Note: the PDK is modified. The flow below ran on ASAP7 with modified .lib files, in which the cells' delays, pin capacitances and power were randomly rescaled. The results are therefore not those of the original ASAP7. The other PDK files (.lef, .gds, wire RC) are unchanged.

[src/rtl/gfsk_demod_integrate_dump.sv]
// -----------------------------------------------------------------------------
// gfsk_demod_integrate_dump
//
// Oversampled GFSK discriminator with integrate-and-dump symbol decision.
// Each accepted I/Q sample is cross-multiplied with the sample DIFF_LAG
// strobes earlier, which gives a per-sample frequency metric. The metric is
// summed over SAMPLES_PER_SYMBOL samples, and one hard bit is emitted per
// symbol. The symbol phase can be realigned at run time with phase_clear.
//
// Optional feature: define GFSK_DEMOD_OFFSET_TRACK_EN to enable a leaky
// integrator that tracks the DC frequency offset. The integrator is updated
// once per symbol and subtracted from the decision metric.
//
// Ports:
//   clk                 clock
//   rst                 asynchronous active-high reset
//   i, q                signed I/Q sample (IQ_BIT_WIDTH bits)
//   iq_valid            sample strobe, arbitrary gaps allowed
//   phase_clear         with iq_valid: current sample is symbol phase 0
//   disc                signed per-sample discriminator (2W+1 bits)
//   disc_valid          disc strobe
//   signal_for_decision signed symbol metric (2W+1+log2(S) bits)
//   phy_bit             hard decision (metric > 0)
//   bit_valid           one-cycle pulse per completed symbol
//   freq_offset         signed offset estimate (0 without the feature)
//
// Pipeline: stage 1 = delay line / phase tag, stage 2 = cross product,
// stage 3 = integrate and decide.
// -----------------------------------------------------------------------------
module gfsk_demod_integrate_dump #(
  parameter int IQ_BIT_WIDTH       = 4,
  parameter int SAMPLES_PER_SYMBOL = 8,
  parameter int DIFF_LAG           = 1,
  parameter int OFFSET_SHIFT       = 3
) (
  input  logic                                                      clk,
  input  logic                                                      rst,
  input  logic signed [IQ_BIT_WIDTH-1:0]                            i,
  input  logic signed [IQ_BIT_WIDTH-1:0]                            q,
  input  logic                                                      iq_valid,
  input  logic                                                      phase_clear,
  output logic signed [2*IQ_BIT_WIDTH:0]                            disc,
  output logic                                                      disc_valid,
  output logic signed [2*IQ_BIT_WIDTH+$clog2(SAMPLES_PER_SYMBOL):0] signal_for_decision,
  output logic                                                      phy_bit,
  output logic                                                      bit_valid,
  output logic signed [2*IQ_BIT_WIDTH+$clog2(SAMPLES_PER_SYMBOL):0] freq_offset
);

  localparam int W  = IQ_BIT_WIDTH;
  localparam int S  = SAMPLES_PER_SYMBOL;
  localparam int L  = DIFF_LAG;
  localparam int DW = 2 * W + 1;
  localparam int A  = DW + $clog2(S);
  localparam int PW = (S > 1) ? $clog2(S) : 1;

  if (W < 2 || W > 16 || S < 1 || S > 32 || (S & (S - 1)) != 0 ||
      L < 1 || L > S || OFFSET_SHIFT < 1 || OFFSET_SHIFT > 8) begin : g_param_check
    $error("gfsk_demod_integrate_dump: parameter out of range");
  end

  // Full-precision cross product; the 2W+1 width cannot overflow.
  function automatic logic signed [DW-1:0] cross_prod(
    input logic signed [W-1:0] i_old,
    input logic signed [W-1:0] q_new,
    input logic signed [W-1:0] i_new,
    input logic signed [W-1:0] q_old
  );
    logic signed [DW-1:0] a, b, c, d;
    a = i_old;
    b = q_new;
    c = i_new;
    d = q_old;
    return (a * b) - (c * d);
  endfunction

  // ---------------------------------------------------------------------------
  // Stage 1: delay line, phase tag
  // ---------------------------------------------------------------------------
  logic signed [W-1:0]  dly_i_q [L];
  logic signed [W-1:0]  dly_q_q [L];
  logic [PW-1:0]        phase_q;
  logic [PW-1:0]        phase_d;
  logic                 first_d;
  logic                 last_d;

  logic                 vld_p1_q;
  logic signed [W-1:0]  cur_i_p1_q;
  logic signed [W-1:0]  cur_q_p1_q;
  logic signed [W-1:0]  old_i_p1_q;
  logic signed [W-1:0]  old_q_p1_q;
  logic                 first_p1_q;
  logic                 last_p1_q;

  // With S=1 every sample is phase 0 and therefore also the last one.
  always_comb begin
    phase_d = '0;
    if (!phase_clear && S > 1) begin
      phase_d = phase_q + PW'(1);
    end
    first_d = (phase_d == '0);
    last_d  = (phase_d == PW'(S - 1));
  end

  always_ff @(posedge clk or posedge rst) begin
    if (rst) begin
      for (int k = 0; k < L; k++) begin
        dly_i_q[k] <= '0;
        dly_q_q[k] <= '0;
      end
      phase_q    <= '0;
      vld_p1_q   <= 1'b0;
      cur_i_p1_q <= '0;
      cur_q_p1_q <= '0;
      old_i_p1_q <= '0;
      old_q_p1_q <= '0;
      first_p1_q <= 1'b0;
      last_p1_q  <= 1'b0;
    end else begin
      vld_p1_q <= iq_valid;
      if (iq_valid) begin
        cur_i_p1_q <= i;
        cur_q_p1_q <= q;
        old_i_p1_q <= dly_i_q[L-1];
        old_q_p1_q <= dly_q_q[L-1];
        dly_i_q[0] <= i;
        dly_q_q[0] <= q;
        for (int k = 1; k < L; k++) begin
          dly_i_q[k] <= dly_i_q[k-1];
          dly_q_q[k] <= dly_q_q[k-1];
        end
        phase_q    <= phase_d;
        first_p1_q <= first_d;
        last_p1_q  <= last_d;
      end
    end
  end

  // ---------------------------------------------------------------------------
  // Stage 2: discriminator
  // ---------------------------------------------------------------------------
  logic                 vld_p2_q;
  logic signed [DW-1:0] disc_p2_q;
  logic                 first_p2_q;
  logic                 last_p2_q;

  always_ff @(posedge clk or posedge rst) begin
    if (rst) begin
      vld_p2_q   <= 1'b0;
      disc_p2_q  <= '0;
      first_p2_q <= 1'b0;
      last_p2_q  <= 1'b0;
    end else begin
      vld_p2_q <= vld_p1_q;
      if (vld_p1_q) begin
        disc_p2_q  <= cross_prod(old_i_p1_q, cur_q_p1_q, cur_i_p1_q, old_q_p1_q);
        first_p2_q <= first_p1_q;
        last_p2_q  <= last_p1_q;
      end
    end
  end

  // ---------------------------------------------------------------------------
  // Stage 3: integrate and dump, decision
  // ---------------------------------------------------------------------------
  logic signed [A-1:0]  acc_q;
  logic signed [A-1:0]  disc_ext;
  logic signed [A-1:0]  acc_total;
  logic signed [A-1:0]  metric_d;
  logic signed [A-1:0]  offset_est;
  logic signed [A-1:0]  metric_p3_q;
  logic                 bit_p3_q;
  logic                 vld_p3_q;
  logic                 dump;

  assign disc_ext = disc_p2_q;
  assign dump     = vld_p2_q && last_p2_q;

  // acc_total includes the current sample so the dump needs no extra cycle.
  always_comb begin
    acc_total = first_p2_q ? disc_ext : (acc_q + disc_ext);
    metric_d  = acc_total - offset_est;
  end

  always_ff @(posedge clk or posedge rst) begin
    if (rst) begin
      acc_q       <= '0;
      metric_p3_q <= '0;
      bit_p3_q    <= 1'b0;
      vld_p3_q    <= 1'b0;
    end else begin
      vld_p3_q <= dump;
      if (vld_p2_q) begin
        acc_q <= acc_total;
      end
      if (dump) begin
        metric_p3_q <= metric_d;
        bit_p3_q    <= (metric_d > 0);
      end
    end
  end

`ifdef GFSK_DEMOD_OFFSET_TRACK_EN
  // Leaky integrator; the decision above already used the pre-update value.
  logic signed [A-1:0] offset_q;

  always_ff @(posedge clk or posedge rst) begin
    if (rst) begin
      offset_q <= '0;
    end else if (dump) begin
      offset_q <= offset_q + (metric_d >>> OFFSET_SHIFT);
    end
  end

  assign offset_est = offset_q;
`else
  assign offset_est = '0;
`endif

  assign disc                = disc_p2_q;
  assign disc_valid          = vld_p2_q;
  assign signal_for_decision = metric_p3_q;
  assign phy_bit             = bit_p3_q;
  assign bit_valid           = vld_p3_q;
  assign freq_offset         = offset_est;

endmodule

[config.mk]
export PLATFORM = asap7
export DESIGN_NAME = gfsk_demod_integrate_dump
export DESIGN_NICKNAME = d
export VERILOG_FILES = /design/src/rtl/gfsk_demod_integrate_dump.sv
export SDC_FILE = /design/constraint.sdc
export NUM_CORES = 1
export LEC_CHECK = 0
export BC_NLDM_LIB_FILES = /design/modified/asap7sc7p5t_AO_RVT_FF_nldm_211120.lib /design/modified/asap7sc7p5t_INVBUF_RVT_FF_nldm_220122.lib /design/modified/asap7sc7p5t_OA_RVT_FF_nldm_211120.lib /design/modified/asap7sc7p5t_SIMPLE_RVT_FF_nldm_211120.lib /design/modified/asap7sc7p5t_SEQ_RVT_FF_nldm_220123.lib
export CAP_MARGIN = 30
export CORE_ASPECT_RATIO = 0.7
export CORE_MARGIN = 1
export CORE_UTILIZATION = 47
export CORNER = BC
export DETAILED_ROUTE_END_ITERATION = 12
export DONT_BUFFER_PORTS = 1
export PLACE_DENSITY = 0.67
export RECOVER_POWER = 50
export SYNTH_ARGS = -nofsm -noshare
export SYNTH_HDL_FRONTEND = slang
export SYNTH_SLANG_ARGS = --single-unit
export TNS_END_PERCENT = 10
[constraint.sdc]
# times in ps, capacitances in fF
create_clock -name clk -period 515 [get_ports clk]
set_input_delay 51.5 -clock clk [delete_from_list [all_inputs] [get_ports clk]]
set_output_delay 51.5 -clock clk [all_outputs]
set_load 2 [all_outputs]
[asap7_excerpts/config.mk]
# From asap7/config.mk (excerpt)
# A value set with ?= is a default, which the design's own settings replace.
export DONT_USE_CELLS          = *x1p*_ASAP7* *xp*_ASAP7*
export DONT_USE_CELLS          += SDF* ICG*
export IO_PLACER_H             ?= M4
export IO_PLACER_V             ?= M5
export MIN_ROUTING_LAYER       ?= M2
export MIN_CLK_ROUTING_LAYER   ?= M4
export MAX_ROUTING_LAYER       ?= M7
[asap7_excerpts/tech.lef]
# From asap7/lef/asap7_tech_1x_201209.lef (excerpt)
LAYER M2
  TYPE ROUTING ;
  DIRECTION HORIZONTAL ;
  WIDTH 0.018 ;
  PITCH 0.045 0.036 ;
END M2
LAYER M3
  TYPE ROUTING ;
  DIRECTION VERTICAL ;
  PITCH 0.036 ;
  WIDTH 0.018 ;
END M3
LAYER M4
  TYPE ROUTING ;
  DIRECTION HORIZONTAL ;
  PITCH 0.048 ;
  WIDTH 0.024 ;
END M4
LAYER M5
  TYPE ROUTING ;
  DIRECTION VERTICAL ;
  PITCH 0.048 ;
  WIDTH 0.024 ;
END M5
LAYER M6
  TYPE ROUTING ;
  DIRECTION HORIZONTAL ;
  PITCH 0.064 ;
  WIDTH 0.032 ;
END M6
LAYER M7
  TYPE ROUTING ;
  DIRECTION VERTICAL ;
  PITCH 0.064 ;
  WIDTH 0.032 ;
  TYPE ROUTING ;
  DIRECTION VERTICAL ;
END M7
# From asap7/lef/asap7sc7p5t_28_R_1x_220121a.lef (excerpt)
SITE asap7sc7p5t
  CLASS CORE ;
  SIZE 0.054 BY 0.270 ;
END asap7sc7p5t
[asap7_excerpts/setRC.tcl]
# From asap7/setRC.tcl (excerpt)
# Resistance in kohm and capacitance in fF, per um of wire. Final timing uses extracted values instead.
set_layer_rc -layer M2 -resistance 4.62311E-02 -capacitance 1.84542E-01
set_layer_rc -layer M3 -resistance 3.63251E-02 -capacitance 1.53955E-01
set_layer_rc -layer M4 -resistance 2.03083E-02 -capacitance 1.89434E-01
set_layer_rc -layer M5 -resistance 1.93005E-02 -capacitance 1.71593E-01
set_layer_rc -layer M6 -resistance 1.18619E-02 -capacitance 1.76146E-01
set_layer_rc -layer M7 -resistance 1.25311E-02 -capacitance 1.47030E-01
set_wire_rc -signal -resistance 3.23151E-02 -capacitance 1.73323E-01
set_wire_rc -clock -resistance 5.13971E-02 -capacitance 1.44549E-01
[asap7_excerpts/modified/cells.lib]
/* modified .lib (not the original values) */
/* An excerpt, not the whole library; the values are the modified ones that the flow read. Cells:
   for some kinds of gate, the type with the most instances after synthesis (run 1). Some cells of
   the worst setup path after layout (run 1) are included. Delay tables are given for some arcs of
   that path, cut to the rows and columns near its slews and loads. Where several tables fit an
   arc's edges, the slowest sets its delay; tables that set no delay on this path are left out. The
   other tables are samples, cut to their first index points. All files have the units and
   conditions of the first. Everything else is left out. */
/* /design/modified/asap7sc7p5t_AO_RVT_FF_nldm_211120.lib (modified) */
library (asap7sc7p5t_AO_RVT_FF_nldm_211120) {
  delay_model : table_lookup;
  capacitive_load_unit (1,ff);
  leakage_power_unit : "1pW";
  time_unit : "1ps";
  voltage_unit : "1V";
  nom_voltage : 0.77;
  lu_table_template (delay_template_7x7_x1) {
    variable_1 : input_net_transition;
    variable_2 : total_output_net_capacitance;
  }
  cell (AO21x1_ASAP7_75t_R) {
    area : 0.08748;
    leakage_power () {
      value : 86.936;
    }
    pin (Y) {
      direction : output;
      function : "(A1 * A2) + (B)";
      max_capacitance : 46.08;
      timing () {
        related_pin : "A1";
        timing_sense : positive_unate;
        timing_type : combinational;
        cell_rise (delay_template_7x7_x1) {
          index_1 ("5, 10, 20");
          index_2 ("0.72, 1.44");
          values ( \
            "10.4597, 12.3893", \
            "11.2044, 13.1372", \
            "12.4375, 14.4056" \
          );
        }
      }
    }
    pin (A1) {
      direction : input;
      capacitance : 0.700609;
    }
    pin (A2) {
      direction : input;
      capacitance : 0.716615;
    }
    pin (B) {
      direction : input;
      capacitance : 0.716943;
    }
  }
}
/* /design/modified/asap7sc7p5t_INVBUF_RVT_FF_nldm_220122.lib (modified) */
library (asap7sc7p5t_INVBUF_RVT_FF_nldm_211120) {
  lu_table_template (delay_template_7x7_x1) {
    variable_1 : input_net_transition;
    variable_2 : total_output_net_capacitance;
  }
  cell (BUFx2_ASAP7_75t_R) {
    area : 0.0729;
    leakage_power () {
      value : 55.6663;
    }
    pin (Y) {
      direction : output;
      function : "A";
      max_capacitance : 92.16;
    }
    pin (A) {
      direction : input;
      capacitance : 0.738614;
    }
  }
  cell (BUFx3_ASAP7_75t_R) {
    area : 0.08748;
    pin (Y) {
      direction : output;
      function : "A";
      max_capacitance : 92.16;
      timing () {
        related_pin : "A";
        timing_sense : positive_unate;
        timing_type : combinational;
        cell_fall (delay_template_7x7_x1) {
          index_1 ("20, 40, 80");
          index_2 ("2.88, 5.76, 11.52");
          values ( \
            "20.5142, 23.5276, 28.8693", \
            "25.7448, 28.8917, 34.3386", \
            "33.0763, 36.4025, 41.9771" \
          );
        }
      }
    }
    pin (A) {
      direction : input;
      capacitance : 0.887697;
    }
  }
  cell (INVx1_ASAP7_75t_R) {
    area : 0.04374;
    leakage_power () {
      value : 22.179;
    }
    pin (Y) {
      direction : output;
      function : "!A";
      max_capacitance : 46.08;
      timing () {
        related_pin : "A";
        timing_sense : negative_unate;
        timing_type : combinational;
        cell_fall (delay_template_7x7_x1) {
          index_1 ("20, 40");
          index_2 ("1.44, 2.88");
          values ( \
            "11.2778, 15.9384", \
            "14.4485, 20.7507" \
          );
        }
      }
    }
    pin (A) {
      direction : input;
      capacitance : 0.752088;
    }
  }
}
/* /design/modified/asap7sc7p5t_OA_RVT_FF_nldm_211120.lib (modified) */
library (asap7sc7p5t_OA_RVT_FF_nldm_211120) {
  lu_table_template (delay_template_7x7_x1) {
    variable_1 : input_net_transition;
    variable_2 : total_output_net_capacitance;
  }
  cell (OA21x2_ASAP7_75t_R) {
    area : 0.10206;
    leakage_power () {
      value : 67.484;
    }
    pin (Y) {
      direction : output;
      function : "(A1 * B) + (A2 * B)";
      max_capacitance : 92.16;
      timing () {
        related_pin : "B";
        timing_sense : positive_unate;
        timing_type : combinational;
        when : "(A1 * !A2)";
        cell_rise (delay_template_7x7_x1) {
          index_1 ("10, 20, 40");
          index_2 ("1.44, 2.88");
          values ( \
            "17.4815, 20.0818", \
            "19.3102, 21.9068", \
            "22.1473, 24.8116" \
          );
        }
      }
    }
    pin (A1) {
      direction : input;
      capacitance : 0.816231;
    }
    pin (A2) {
      direction : input;
      capacitance : 0.856007;
    }
    pin (B) {
      direction : input;
      capacitance : 0.839944;
    }
  }
}
/* /design/modified/asap7sc7p5t_SIMPLE_RVT_FF_nldm_211120.lib (modified) */
library (asap7sc7p5t_SIMPLE_RVT_FF_nldm_250407) {
  lu_table_template (delay_template_7x7) {
    variable_1 : input_net_transition;
    variable_2 : total_output_net_capacitance;
  }
  power_lut_template (power_template_7x7) {
    variable_1 : input_transition_time;
    variable_2 : total_output_net_capacitance;
  }
  cell (AND2x2_ASAP7_75t_R) {
    area : 0.08748;
    cell_leakage_power : 94.1312;
    leakage_power () {
      value : 94.1312;
    }
    pin (Y) {
      direction : output;
      function : "(A * B)";
      max_capacitance : 92.16;
      timing () {
        related_pin : "A";
        timing_sense : positive_unate;
        timing_type : combinational;
        cell_rise (delay_template_7x7) {
          index_1 ("5, 10");
          index_2 ("1.44, 2.88");
          values ( \
            "15.8326, 18.5436", \
            "16.8894, 19.5978" \
          );
        }
      }
    }
    pin (A) {
      direction : input;
      capacitance : 0.706909;
    }
    pin (B) {
      direction : input;
      capacitance : 0.721264;
    }
  }
  cell (FAx1_ASAP7_75t_R) {
    area : 0.20412;
    cell_leakage_power : 123.615;
    leakage_power () {
      value : 123.615;
    }
    pin (CON) {
      direction : output;
      function : "(!A * !B) + (!A * !CI) + (!B * !CI)";
      max_capacitance : 46.08;
      timing () {
        related_pin : "CI";
        timing_sense : negative_unate;
        timing_type : combinational;
        when : "(A * !B)";
        cell_fall (delay_template_7x7) {
          index_1 ("20, 40, 80");
          index_2 ("0.72, 1.44");
          values ( \
            "13.5038, 16.2852", \
            "16.946, 20.6125", \
            "21.3001, 26.0613" \
          );
        }
      }
      internal_power () {
        related_pin : "CI";
        rise_power (power_template_7x7) {
          index_1 ("5, 10");
          index_2 ("0.72, 1.44");
          values ( \
            "0.451037, 0.454143", \
            "0.444399, 0.44927" \
          );
        }
      }
    }
    pin (SN) {
      direction : output;
      function : "(A * B * !CI) + (A * !B * CI) + (!A * B * CI) + (!A * !B * !CI)";
      max_capacitance : 46.08;
    }
    pin (A) {
      direction : input;
      capacitance : 2.32934;
    }
    pin (B) {
      direction : input;
      capacitance : 2.55586;
    }
    pin (CI) {
      direction : input;
      capacitance : 1.88247;
    }
  }
  cell (NAND2x1_ASAP7_75t_R) {
    area : 0.08748;
    cell_leakage_power : 72.2926;
    leakage_power () {
      value : 72.2926;
    }
    pin (Y) {
      direction : output;
      function : "(!A) + (!B)";
      max_capacitance : 46.08;
      timing () {
        related_pin : "A";
        timing_sense : negative_unate;
        timing_type : combinational;
        cell_rise (delay_template_7x7) {
          index_1 ("5, 10");
          index_2 ("0.72, 1.44, 2.88");
          values ( \
            "6.7468, 8.48876, 11.8749", \
            "8.17276, 9.92513, 13.3343" \
          );
        }
      }
    }
    pin (A) {
      direction : input;
      capacitance : 1.48899;
    }
    pin (B) {
      direction : input;
      capacitance : 1.49116;
    }
  }
  cell (NOR2x1_ASAP7_75t_R) {
    area : 0.08748;
    cell_leakage_power : 45.4142;
    leakage_power () {
      value : 45.4142;
    }
    pin (Y) {
      direction : output;
      function : "(!A * !B)";
      max_capacitance : 46.08;
    }
    pin (A) {
      direction : input;
      capacitance : 1.43806;
    }
    pin (B) {
      direction : input;
      capacitance : 1.45753;
    }
  }
  cell (NOR2x2_ASAP7_75t_R) {
    area : 0.1458;
    pin (Y) {
      direction : output;
      function : "(!A * !B)";
      max_capacitance : 92.16;
      timing () {
        related_pin : "B";
        timing_sense : negative_unate;
        timing_type : combinational;
        cell_rise (delay_template_7x7) {
          index_1 ("10, 20, 40");
          index_2 ("2.88, 5.76, 11.52");
          values ( \
            "8.81315, 12.3318, 19.2332", \
            "11.0751, 15.2168, 22.1536", \
            "14.0271, 19.4488, 27.8876" \
          );
        }
      }
    }
    pin (A) {
      direction : input;
      capacitance : 2.78297;
    }
    pin (B) {
      direction : input;
      capacitance : 2.93909;
    }
  }
  cell (OR2x2_ASAP7_75t_R) {
    area : 0.08748;
    cell_leakage_power : 59.8074;
    leakage_power () {
      value : 59.8074;
    }
    pin (Y) {
      direction : output;
      function : "(A) + (B)";
      max_capacitance : 92.16;
      timing () {
        related_pin : "A";
        timing_sense : positive_unate;
        timing_type : combinational;
        cell_rise (delay_template_7x7) {
          index_1 ("5, 10");
          index_2 ("1.44, 2.88");
          values ( \
            "18.9973, 22.1299", \
            "21.0731, 24.1975" \
          );
        }
      }
    }
    pin (A) {
      direction : input;
      capacitance : 0.614307;
    }
    pin (B) {
      direction : input;
      capacitance : 0.612085;
    }
  }
  cell (TIEHIx1_ASAP7_75t_R) {
    area : 0.04374;
    cell_leakage_power : 0.726471;
    leakage_power () {
      value : 0.726471;
    }
    pin (H) {
      direction : output;
      function : "1";
    }
  }
  cell (XNOR2x2_ASAP7_75t_R) {
    area : 0.16038;
    cell_leakage_power : 84.9008;
    leakage_power () {
      value : 84.9008;
    }
    pin (Y) {
      direction : output;
      function : "(A * B) + (!A * !B)";
      max_capacitance : 92.16;
      timing () {
        related_pin : "B";
        timing_sense : non_unate;
        timing_type : combinational;
        cell_rise (delay_template_7x7) {
          index_1 ("5, 10, 20");
          index_2 ("1.44, 2.88, 5.76");
          values ( \
            "25.7561, 28.6429, 33.8017", \
            "27.62, 30.4979, 35.6629", \
            "30.9655, 33.8417, 39.0106" \
          );
        }
      }
      internal_power () {
        related_pin : "B";
        rise_power (power_template_7x7) {
          index_1 ("5, 10, 20");
          index_2 ("1.44, 2.88");
          values ( \
            "1.07626, 1.09324", \
            "1.06598, 1.08195", \
            "1.05974, 1.07603" \
          );
        }
      }
    }
    pin (A) {
      direction : input;
      capacitance : 1.28787;
    }
    pin (B) {
      direction : input;
      capacitance : 1.20706;
    }
  }
}
/* /design/modified/asap7sc7p5t_SEQ_RVT_FF_nldm_220123.lib (modified) */
library (asap7sc7p5t_SEQ_RVT_FF_nldm_220123) {
  lu_table_template (delay_template_7x7) {
    variable_1 : input_net_transition;
    variable_2 : total_output_net_capacitance;
  }
  power_lut_template (passive_power_template_7x1) {
    variable_1 : input_transition_time;
  }
  cell (DFFASRHQNx1_ASAP7_75t_R) {
    area : 0.37908;
    leakage_power () {
      value : 167.79;
    }
    pin (QN) {
      direction : output;
      function : "IQN";
      max_capacitance : 46.08;
      timing () {
        related_pin : "CLK";
        timing_sense : non_unate;
        timing_type : rising_edge;
        cell_fall (delay_template_7x7) {
          index_1 ("5, 10, 20");
          index_2 ("2.88, 5.76, 11.52");
          values ( \
            "53.3025, 64.2845, 81.9953", \
            "55.0557, 66.0344, 83.7445", \
            "58.253, 69.2322, 86.9393" \
          );
        }
      }
    }
    pin (CLK) {
      direction : input;
      capacitance : 0.513215;
      internal_power () {
        when : "(!D * !RESETN * !SETN * !QN)";
        rise_power (passive_power_template_7x1) {
          index_1 ("5, 10, 20");
          values ( \
            "0.224115, 0.220872, 0.217731" \
          );
        }
      }
    }
    pin (D) {
      direction : input;
      capacitance : 0.635898;
    }
    pin (RESETN) {
      direction : input;
      capacitance : 0.818967;
    }
    pin (SETN) {
      direction : input;
      capacitance : 1.18775;
    }
    ff (IQN,IQNN) {
      clear : "!SETN";
      clocked_on : "CLK";
      next_state : "!D";
      preset : "!RESETN";
    }
  }
}
The following results are with the modified .lib, not the original.
; ---- Use of the excerpt's cells after synthesis (run 1)
[synth_cell_usage]
columns = cell_type, count, total_area_um2
row1 = INVx1, 73, 3.193
row2 = DFFASRHQNx1, 59, 22.366
row3 = NOR2x1, 41, 3.587
row4 = XNOR2x2, 40, 6.415
row5 = NAND2x1, 38, 3.324
row6 = AND2x2, 36, 3.149
row7 = OA21x2, 35, 3.572
row8 = AO21x1, 35, 3.062
row9 = BUFx2, 29, 2.114
row10 = FAx1, 24, 4.899
row11 = OR2x2, 10, 0.875
row12 = NOR2x2, 2, 0.292
row13 = BUFx3, 1, 0.087
row14 = TIEHIx1, 1, 0.044
row15 = other types (30), 98, 12.072
row16 = all cells, 522, 69.051

; ---- Slew, load and delay along the final worst setup path (run 1)
; With extracted wires. A load is pins plus wire; the timer also models wire resistance, so a delay can differ from the table's value at that load.
[layout_path_start]
path_type = flip-flop to flip-flop
launch_clk_at_ps = 54.2
[layout_arcs]
columns = cell_type, pins, edge_in_out, input_wire_delay_ps, in_slew_ps, output_load_fF, arc_delay_ps
row1 = DFFASRHQNx1, CLK to QN, rise to fall, 0.0, 18.3, 4.40, 63.2
row2 = BUFx3, A to Y, fall to fall, 0.5, 41.2, 3.07, 26.0
row3 = XNOR2x2, B to Y, fall to rise, 0.6, 11.1, 2.33, 29.7
row4 = XNOR2x2, B to Y, rise to fall, 0.2, 15.9, 3.04, 37.6
row5 = NOR2x2, B to Y, fall to rise, 0.2, 16.6, 5.03, 13.0
row6 = FAx1, CI to SN, rise to rise, 0.7, 19.6, 1.96, 39.1
row7 = FAx1, CI to CON, rise to fall, 0.1, 40.7, 1.34, 20.2
row8 = FAx1, CON to SN, fall to rise, 0.0, 25.7, 0.83, 12.7
row9 = INVx1, A to Y, rise to fall, 0.1, 27.4, 1.98, 14.3
row10 = FAx1, CI to CON, fall to rise, 0.1, 18.3, 1.45, 18.8
row11 = XNOR2x2, B to Y, rise to fall, 0.2, 30.4, 1.28, 36.5
row12 = XNOR2x2, B to Y, fall to rise, 0.1, 10.5, 1.37, 27.6
row13 = XNOR2x2, B to Y, rise to fall, 0.1, 10.9, 1.14, 32.2
row14 = XNOR2x2, B to Y, fall to rise, 0.1, 9.8, 1.37, 27.4
row15 = XNOR2x2, A to Y, rise to fall, 0.1, 10.9, 1.23, 32.6
row16 = XNOR2x2, B to Y, fall to rise, 0.1, 10.2, 3.02, 30.6
row17 = OA21x2, B to Y, rise to rise, 0.4, 17.4, 1.37, 18.7
row18 = OA31x2, A2 to Y, rise to rise, 0.1, 8.7, 0.66, 19.3
[layout_path_end]
arrival_time_ps = 557.8
required_time_ps = 553.5
path_slack_ps = -4.3

The following results are with the modified .lib, not the original.
==> metrics.md, run 1 <==
| Metric | Value |
|---|---|
| GRT Overall Usage | `7.95%` |
| Post-synthesis sequential area ratio | `32.4%` |
| Asr flop ratio synth | `100%` |
| Hold Path Class | `input port to flop` |
| Worst-margin pin slew | `159 ps` |
| Max-slew headroom | `50.3%` |
| WL final | `1.23 mm` |
| Skew-Pair Late Insertion Delay | `55 ps` |
| Ys flop type | `DFFASRHQNx1` |
| Min cycle time layout | `519 ps` |
| Reg2Reg Setup Slack | `-4 ps` |
| Synthesized area per cell | `0.132 um2` |
| Synth top area share | `32.4%` |
| Area growth from synthesis to layout | `12.2%` |
| CP arrival | `558 ps` |
| Worst R2R Start | `cur_q_p1_q[1]` |
| Port Buffers | `0` |
| Outcome | `finished with violations` |
| Area of the multi-input gates | `40.3 um2` |
| Hold path start | `phase_clear` |
| Worst Clk Skew | `3.97 ps` |
| Largest family of logic cells by synthesized area | `simple AND/OR/NAND/NOR gates` |
| Failing checks | `negative setup slack` |
| Max Fclk | `1930 MHz` |
| FF/Latch Area | `22.4 um2` |
| Period utilization | `101%` |
| Clock Sinks | `59` |
| M2 WL | `499 um` |
| Top Metal Used | `M5` |
| Fillers | `766` |
| Synthesized cell area | `69.1 um2` |
| Row count | `37` |
| Clock transition at the registers of the reported paths | `18 ps` |
| CTS tree | `done` |
| Die area | `200 um2` |
| Placed Area | `74.5 um2` |
| Detailed Place HPWL | `951 um` |
| Yosys Warn Count | `1` |
| Mapped Cells | `522` |
| Net count reported at finish | `658` |
| Final WS setup | `-4.31 ps` |
| Fin. max-slew vios | `0` |
| First-pass GRT wire length | `2.06 mm` |
| Commonest non-fill, non-tap cells in the layout | `INVx1 (73), DFFASRHQNx1 (59), TIEHIx1 (59)` |
| Post-route ant nets | `0` |
| Cts bufs inserted | `9` |
| Unique masters post-synth | `44` |
| GP Congestion | `0.560` |
| IO Count | `48` |
| Clock Tree Root | `BUFx4` |
| Critical setup path kind | `flop to flop` |
| Xor and xnor area share after synthesis | `11.4%` |
| WP data required | `554 ps` |
| Post-synthesis simple-gate area fraction | `21.5%` |
| Overall die width | `16.5 um` |
| Largest net degree at the start of global routing | `60` |
| Yosys reg bits | `59` |
| Vias per inst | `6.53` |
| Worst Setup End Kind | `flop` |
| Clk buf depth | `2` |
| Hold WS | `5.84 ps` |
| Vias in the first global route | `4397` |
| M3 WL | `560 um` |
| Routed vias | `4579` |
| Compound-gate portion of the synthesized area | `15.6%` |
| Max-cap violation count | `0` |
| RSZ-0062 raised after global routing | `true` |
| Starting density of the core | `47.9%` |
| Crit. Startpoint | `cur_q_p1_q[1]` |
| Largest area contributor in the netlist | `DFFASRHQNx1` |
| H-Tree Depth | `3` |
| Commonest non-fill, non-tap cell in the layout | `INVx1` |
| Startpoint class of the critical path | `flop` |
| Cell area after layout | `77.4 um2` |
| Chip Height | `12.1 um` |
| Core area | `144 um2` |
| Wire per inst | `1.76 um` |
| GRT overflow | `0` |
| Area share of fa/ha/maj cells after synthesis | `9.57%` |
| Drt drc | `0` |
| Synth top area cells | `DFFASRHQNx1 (32%), XNOR2x2 (9.3%), FAx1 (7.1%)` |
| First-iteration detailed-routing DRC count | `57` |
| # diodes | `0` |
| Initial DRT Pass Iterations | `3` |
| CP max FO | `4` |
| Setup Viol. Count Final | `1` |
| Routed wl M4 | `135 um` |
| Final Hold Fails | `0` |
| Share of post-route cells with drive strength above 1 | `37.3%` |
metal layers:
metal	GRT usage (%)	vias to the layer above
M7	0	-
M6	0	0
M5	2.18	0
M4	3.11	39
M3	14.7	270
M2	19.3	2550
M1	-	1720
synthesized netlist by cell type, types with 4 or more instances:
cell type    count
FAx1            24
OAI21x1         10
NOR2x1          41
BUFx6f           6
XNOR2x2         40
AND3x1           4
BUFx2           29
MAJx2           13
DFFASRHQNx1     59
AND4x1           5
OA21x2          35
AOI21x1          6
OR2x2           10
AND2x2          36
XOR2x2           9
AO21x1          35
OR3x1            8
OR4x1            5
INVx1           73
NAND2x1         38
flip-flops by register name (all words and copies together) (netlist names):
| signal | flops |
|---|---|
| cur_i_p1_q | 4 |
| phy_bit | 1 |
| old_q_p1_q | 4 |
| phase_q | 3 |
| acc_q | 12 |
| cur_q_p1_q | 4 |
| old_i_p1_q | 4 |
| disc | 8 |
| first_p2_q | 1 |
| vld_p1_q | 1 |
| first_p1_q | 1 |
| last_p1_q | 1 |
| signal_for_decision | 12 |
| last_p2_q | 1 |
| bit_valid | 1 |
| disc_valid | 1 |
final timing paths:
check,endpoint,cells past startpoint
setup / recovery,disc[7],16
setup reg to reg,disc[7],16
hold / removal,phase_q[0],3
max in group asynchronous,acc_q[8],4
hold reg to reg,phy_bit,1
min in group asynchronous,last_p1_q,2
stage by stage:
| stage | cells | setup TNS (ps) | utilization [%] | worst slack (ps) |
|---|---|---|---|---|
| 2_1_floorplan | 591 | -111 | - | -53.3 |
| 3_3_place_gp | 664 | -41.9 | 51.6 | -26.9 |
| 3_5_place_dp | 665 | -72.3 | 51.7 | -37.4 |
| 4_1_cts | 698 | -5.66 | 53.7 | -5.66 |
| 5_1_grt | 701 | -41.5 | 53.8 | -23.3 |
| 6_report | 701 | -4.31 | 53.8 | -4.31 |
final cells by class:
type                            instances  share of cell area, %
Tie cell                               71                   4.01
Multi-Input combinational cell        349                   52.1
Sequential cell                        59                   28.9
Timing Repair Buffer                   57                   6.08
Tap cell                               74                   2.79
Clock inverter                          4                  0.377
Clock buffer                           12                   1.52
Inverter                               75                   4.29
critical path, stage by stage (launching register included):
cell and delay [ps]:
DFFASRHQNx1 63, BUFx3 26, XNOR2x2 30, XNOR2x2 38, NOR2x2 13, FAx1 39, FAx1 33, INVx1 14
FAx1 19, XNOR2x2 36, XNOR2x2 28, XNOR2x2 32, XNOR2x2 27, XNOR2x2 33, XNOR2x2 31, OA21x2 19
OA31x2 19
cells by family (layout without fill, tap and decap cells):
logic type,Yosys count,in the layout
AND/OR/NAND/NOR,161,161
buffers and inverters,112,148
AO/OA/AOI/OAI,102,102
flip-flops,59,59
XOR/XNOR,49,49
adder cells (fa/ha/maj),37,37
other,2,71
repair_timing:
item / CTS / global route
gates resized for setup: 1 / 1
hold endpoints to repair: 17 / 16
gates cloned: 0 / 0
hold buffers: 12 / 1
setup buffers: 5 / 0
pin swaps: 3 / 0
setup endpoints to repair: 4 / 3
Power of run 1 is left out: the tool's default activity adds up to more than one toggle a clock period on the data nets, which glitch-free logic cannot reach.
==> run 2, diff against run 1 <==
--- a/config.mk
+++ b/config.mk
@@ -9,12 +9,12 @@
 export CAP_MARGIN = 30
 export CORE_ASPECT_RATIO = 0.7
 export CORE_MARGIN = 1
-export CORE_UTILIZATION = 47
+export CORE_UTILIZATION = 35
 export CORNER = BC
 export DETAILED_ROUTE_END_ITERATION = 12
 export DONT_BUFFER_PORTS = 1
-export PLACE_DENSITY = 0.67
 export RECOVER_POWER = 50
+export SKIP_CTS_REPAIR_TIMING = 1
 export SYNTH_ARGS = -nofsm -noshare
 export SYNTH_HDL_FRONTEND = slang
 export SYNTH_SLANG_ARGS = --single-unit
The following results are with the modified .lib, not the original.
==> metrics.md, run 2 (synthesis results as in run 1) <==
| Metric | Value |
|---|---|
| Net count reported at finish | `655` |
| Clock Sinks | `59` |
| Wire per inst | `1.77 um` |
| Final WS setup | `-17.6 ps` |
| Clock transition at the registers of the reported paths | `17 ps` |
| Row count | `43` |
| Routed vias | `4475` |
| WL final | `1.26 mm` |
| RSZ-0062 raised after global routing | `true` |
| First-iteration detailed-routing DRC count | `110` |
| WP data required | `553 ps` |
| Hold Path Class | `input port to flop` |
| Share of post-route cells with drive strength above 1 | `36.9%` |
| CP max FO | `5` |
| Detailed Place HPWL | `973 um` |
| TNS Setup | `-19.6 ps` |
| Worst-margin pin slew | `187 ps` |
| IO Count | `48` |
| Setup Viol. Count Final | `2` |
| Critical setup path kind | `flop to flop` |
| Commonest non-fill, non-tap cell in the layout | `INVx1` |
| First-pass GRT wire length | `2.05 mm` |
| Overall die width | `18.8 um` |
| CTS tree | `done` |
| Critical path's slowest cell | `DFFASRHQNx1` |
| Worst Setup End Kind | `flop` |
| Initial DRT Pass Iterations | `4` |
| Post-route ant nets | `0` |
| Clk buf depth | `2` |
| GRT Overall Usage | `6.18%` |
| Fin. max-slew vios | `0` |
| Clock Tree Root | `BUFx4` |
| Area growth from synthesis to layout | `12.5%` |
| Max Fclk | `1880 MHz` |
| Vias in the first global route | `4197` |
| Max-slew headroom | `41.7%` |
| Die area | `258 um2` |
| GRT overflow | `0` |
| Min cycle time layout | `533 ps` |
| Final Hold Fails | `0` |
| H-Tree Depth | `3` |
| # diodes | `0` |
| Outcome | `finished with violations` |
| Largest net degree at the start of global routing | `60` |
| Worst Clk Skew | `4.00 ps` |
| Starting density of the core | `35.5%` |
| CP max stage delay | `61 ps` |
| Placed Instances | `676` |
| Skew-Pair Late Insertion Delay | `54 ps` |
| Startpoint class of the critical path | `flop` |
| Cts bufs inserted | `9` |
| Commonest non-fill, non-tap cells in the layout | `INVx1 (73), DFFASRHQNx1 (59), TIEHIx1 (59)` |
| Core area | `194 um2` |
| GP Congestion | `0.544` |
| Vias per inst | `6.30` |
| Crit path cell chain | `NOR2x1 > XOR2x2 > XNOR2x2 > FAx1 > XNOR2x2 > FAx1 > FAx1 > BUFx3 > AND2x4 > AND3x1 > AOI21x1 > AND5x2 > AO221x1 > OA211x2 > NOR2x2 > OA21x2 > OA31x2` |
| Drt drc | `0` |
| Failing checks | `negative setup slack` |
| Non-Filler Instances | `710` |
| Fin util | `40.0%` |
| CP arrival | `570 ps` |
| Most frequent CP cell | `FAx1` |
| Period utilization | `103%` |
| Chip Height | `13.8 um` |
| Port Buffers | `0` |
| Max-cap violation count | `0` |
[run 2: changes by cell type in the layout (fill, tap and decap cells not counted), sizes merged]
cell,delta
BUF,-1
INV,-2
[run 2: layer usage]
layer  routed length, um  up-vias  share of wire [%]  GRT usage [%]
M4                    84       44                6.7           2.44
M3                   576      175                 46           11.4
M6                     5        0               0.40              0
M7                     0        -                  0              0
M2                   552     2541                 44           15.0
M1                     -     1713                  -              -
M5                    36        2                2.9           1.52
[run 2: path summary, 6_finish.rpt]
kind                                from         end  slack [ps]  cells past startpoint
setup / recovery           old_i_p1_q[1]     disc[7]         -18                     17
hold / removal               phase_clear  phase_q[1]           4                      2
setup reg to reg           old_i_p1_q[1]     disc[7]         -18                     17
hold reg to reg                  phy_bit     phy_bit          49                      1
max in group asynchronous            rst     disc[7]         368                      2
min in group asynchronous            rst  phase_q[2]          26                      1
[run 2: cell type report]
cell class                 count  area [um2]
fill                         942         117
sequential                    59        22.4
tap                           86        2.51
clock buffer                  14        1.33
tie                           71        3.11
inverter                      75        3.32
multi-input combinational    349        40.3
timing repair buffer          54        4.61
clock inverter                 2       0.131
[run 2: worst max-delay path, delay by kind of cell, from the launching register on]
kind	cells	cell delay, ps
buffers and inverters	1	24
and+or+nand+nor	5	94
AOI/OAI and AO/OA	5	94
DFF	1	61
xor gates and xnor gates	3	115
adders and majority gates	3	126
[run 2: through the flow]
stage / hold slack [ps] / instance area (um2) / setup WS, ps
2_1_floorplan: 40.1 / 72.1 / -53.3
3_3_place_gp: 41.3 / 74.5 / -29.2
3_5_place_dp: 41.6 / 74.7 / -36.9
4_1_cts: -20.4 / 76.2 / -42.0
5_1_grt: 0.735 / 77.7 / -31.1
6_report: 4.03 / 77.7 / -17.6
Power of run 2 is left out for the same reason.
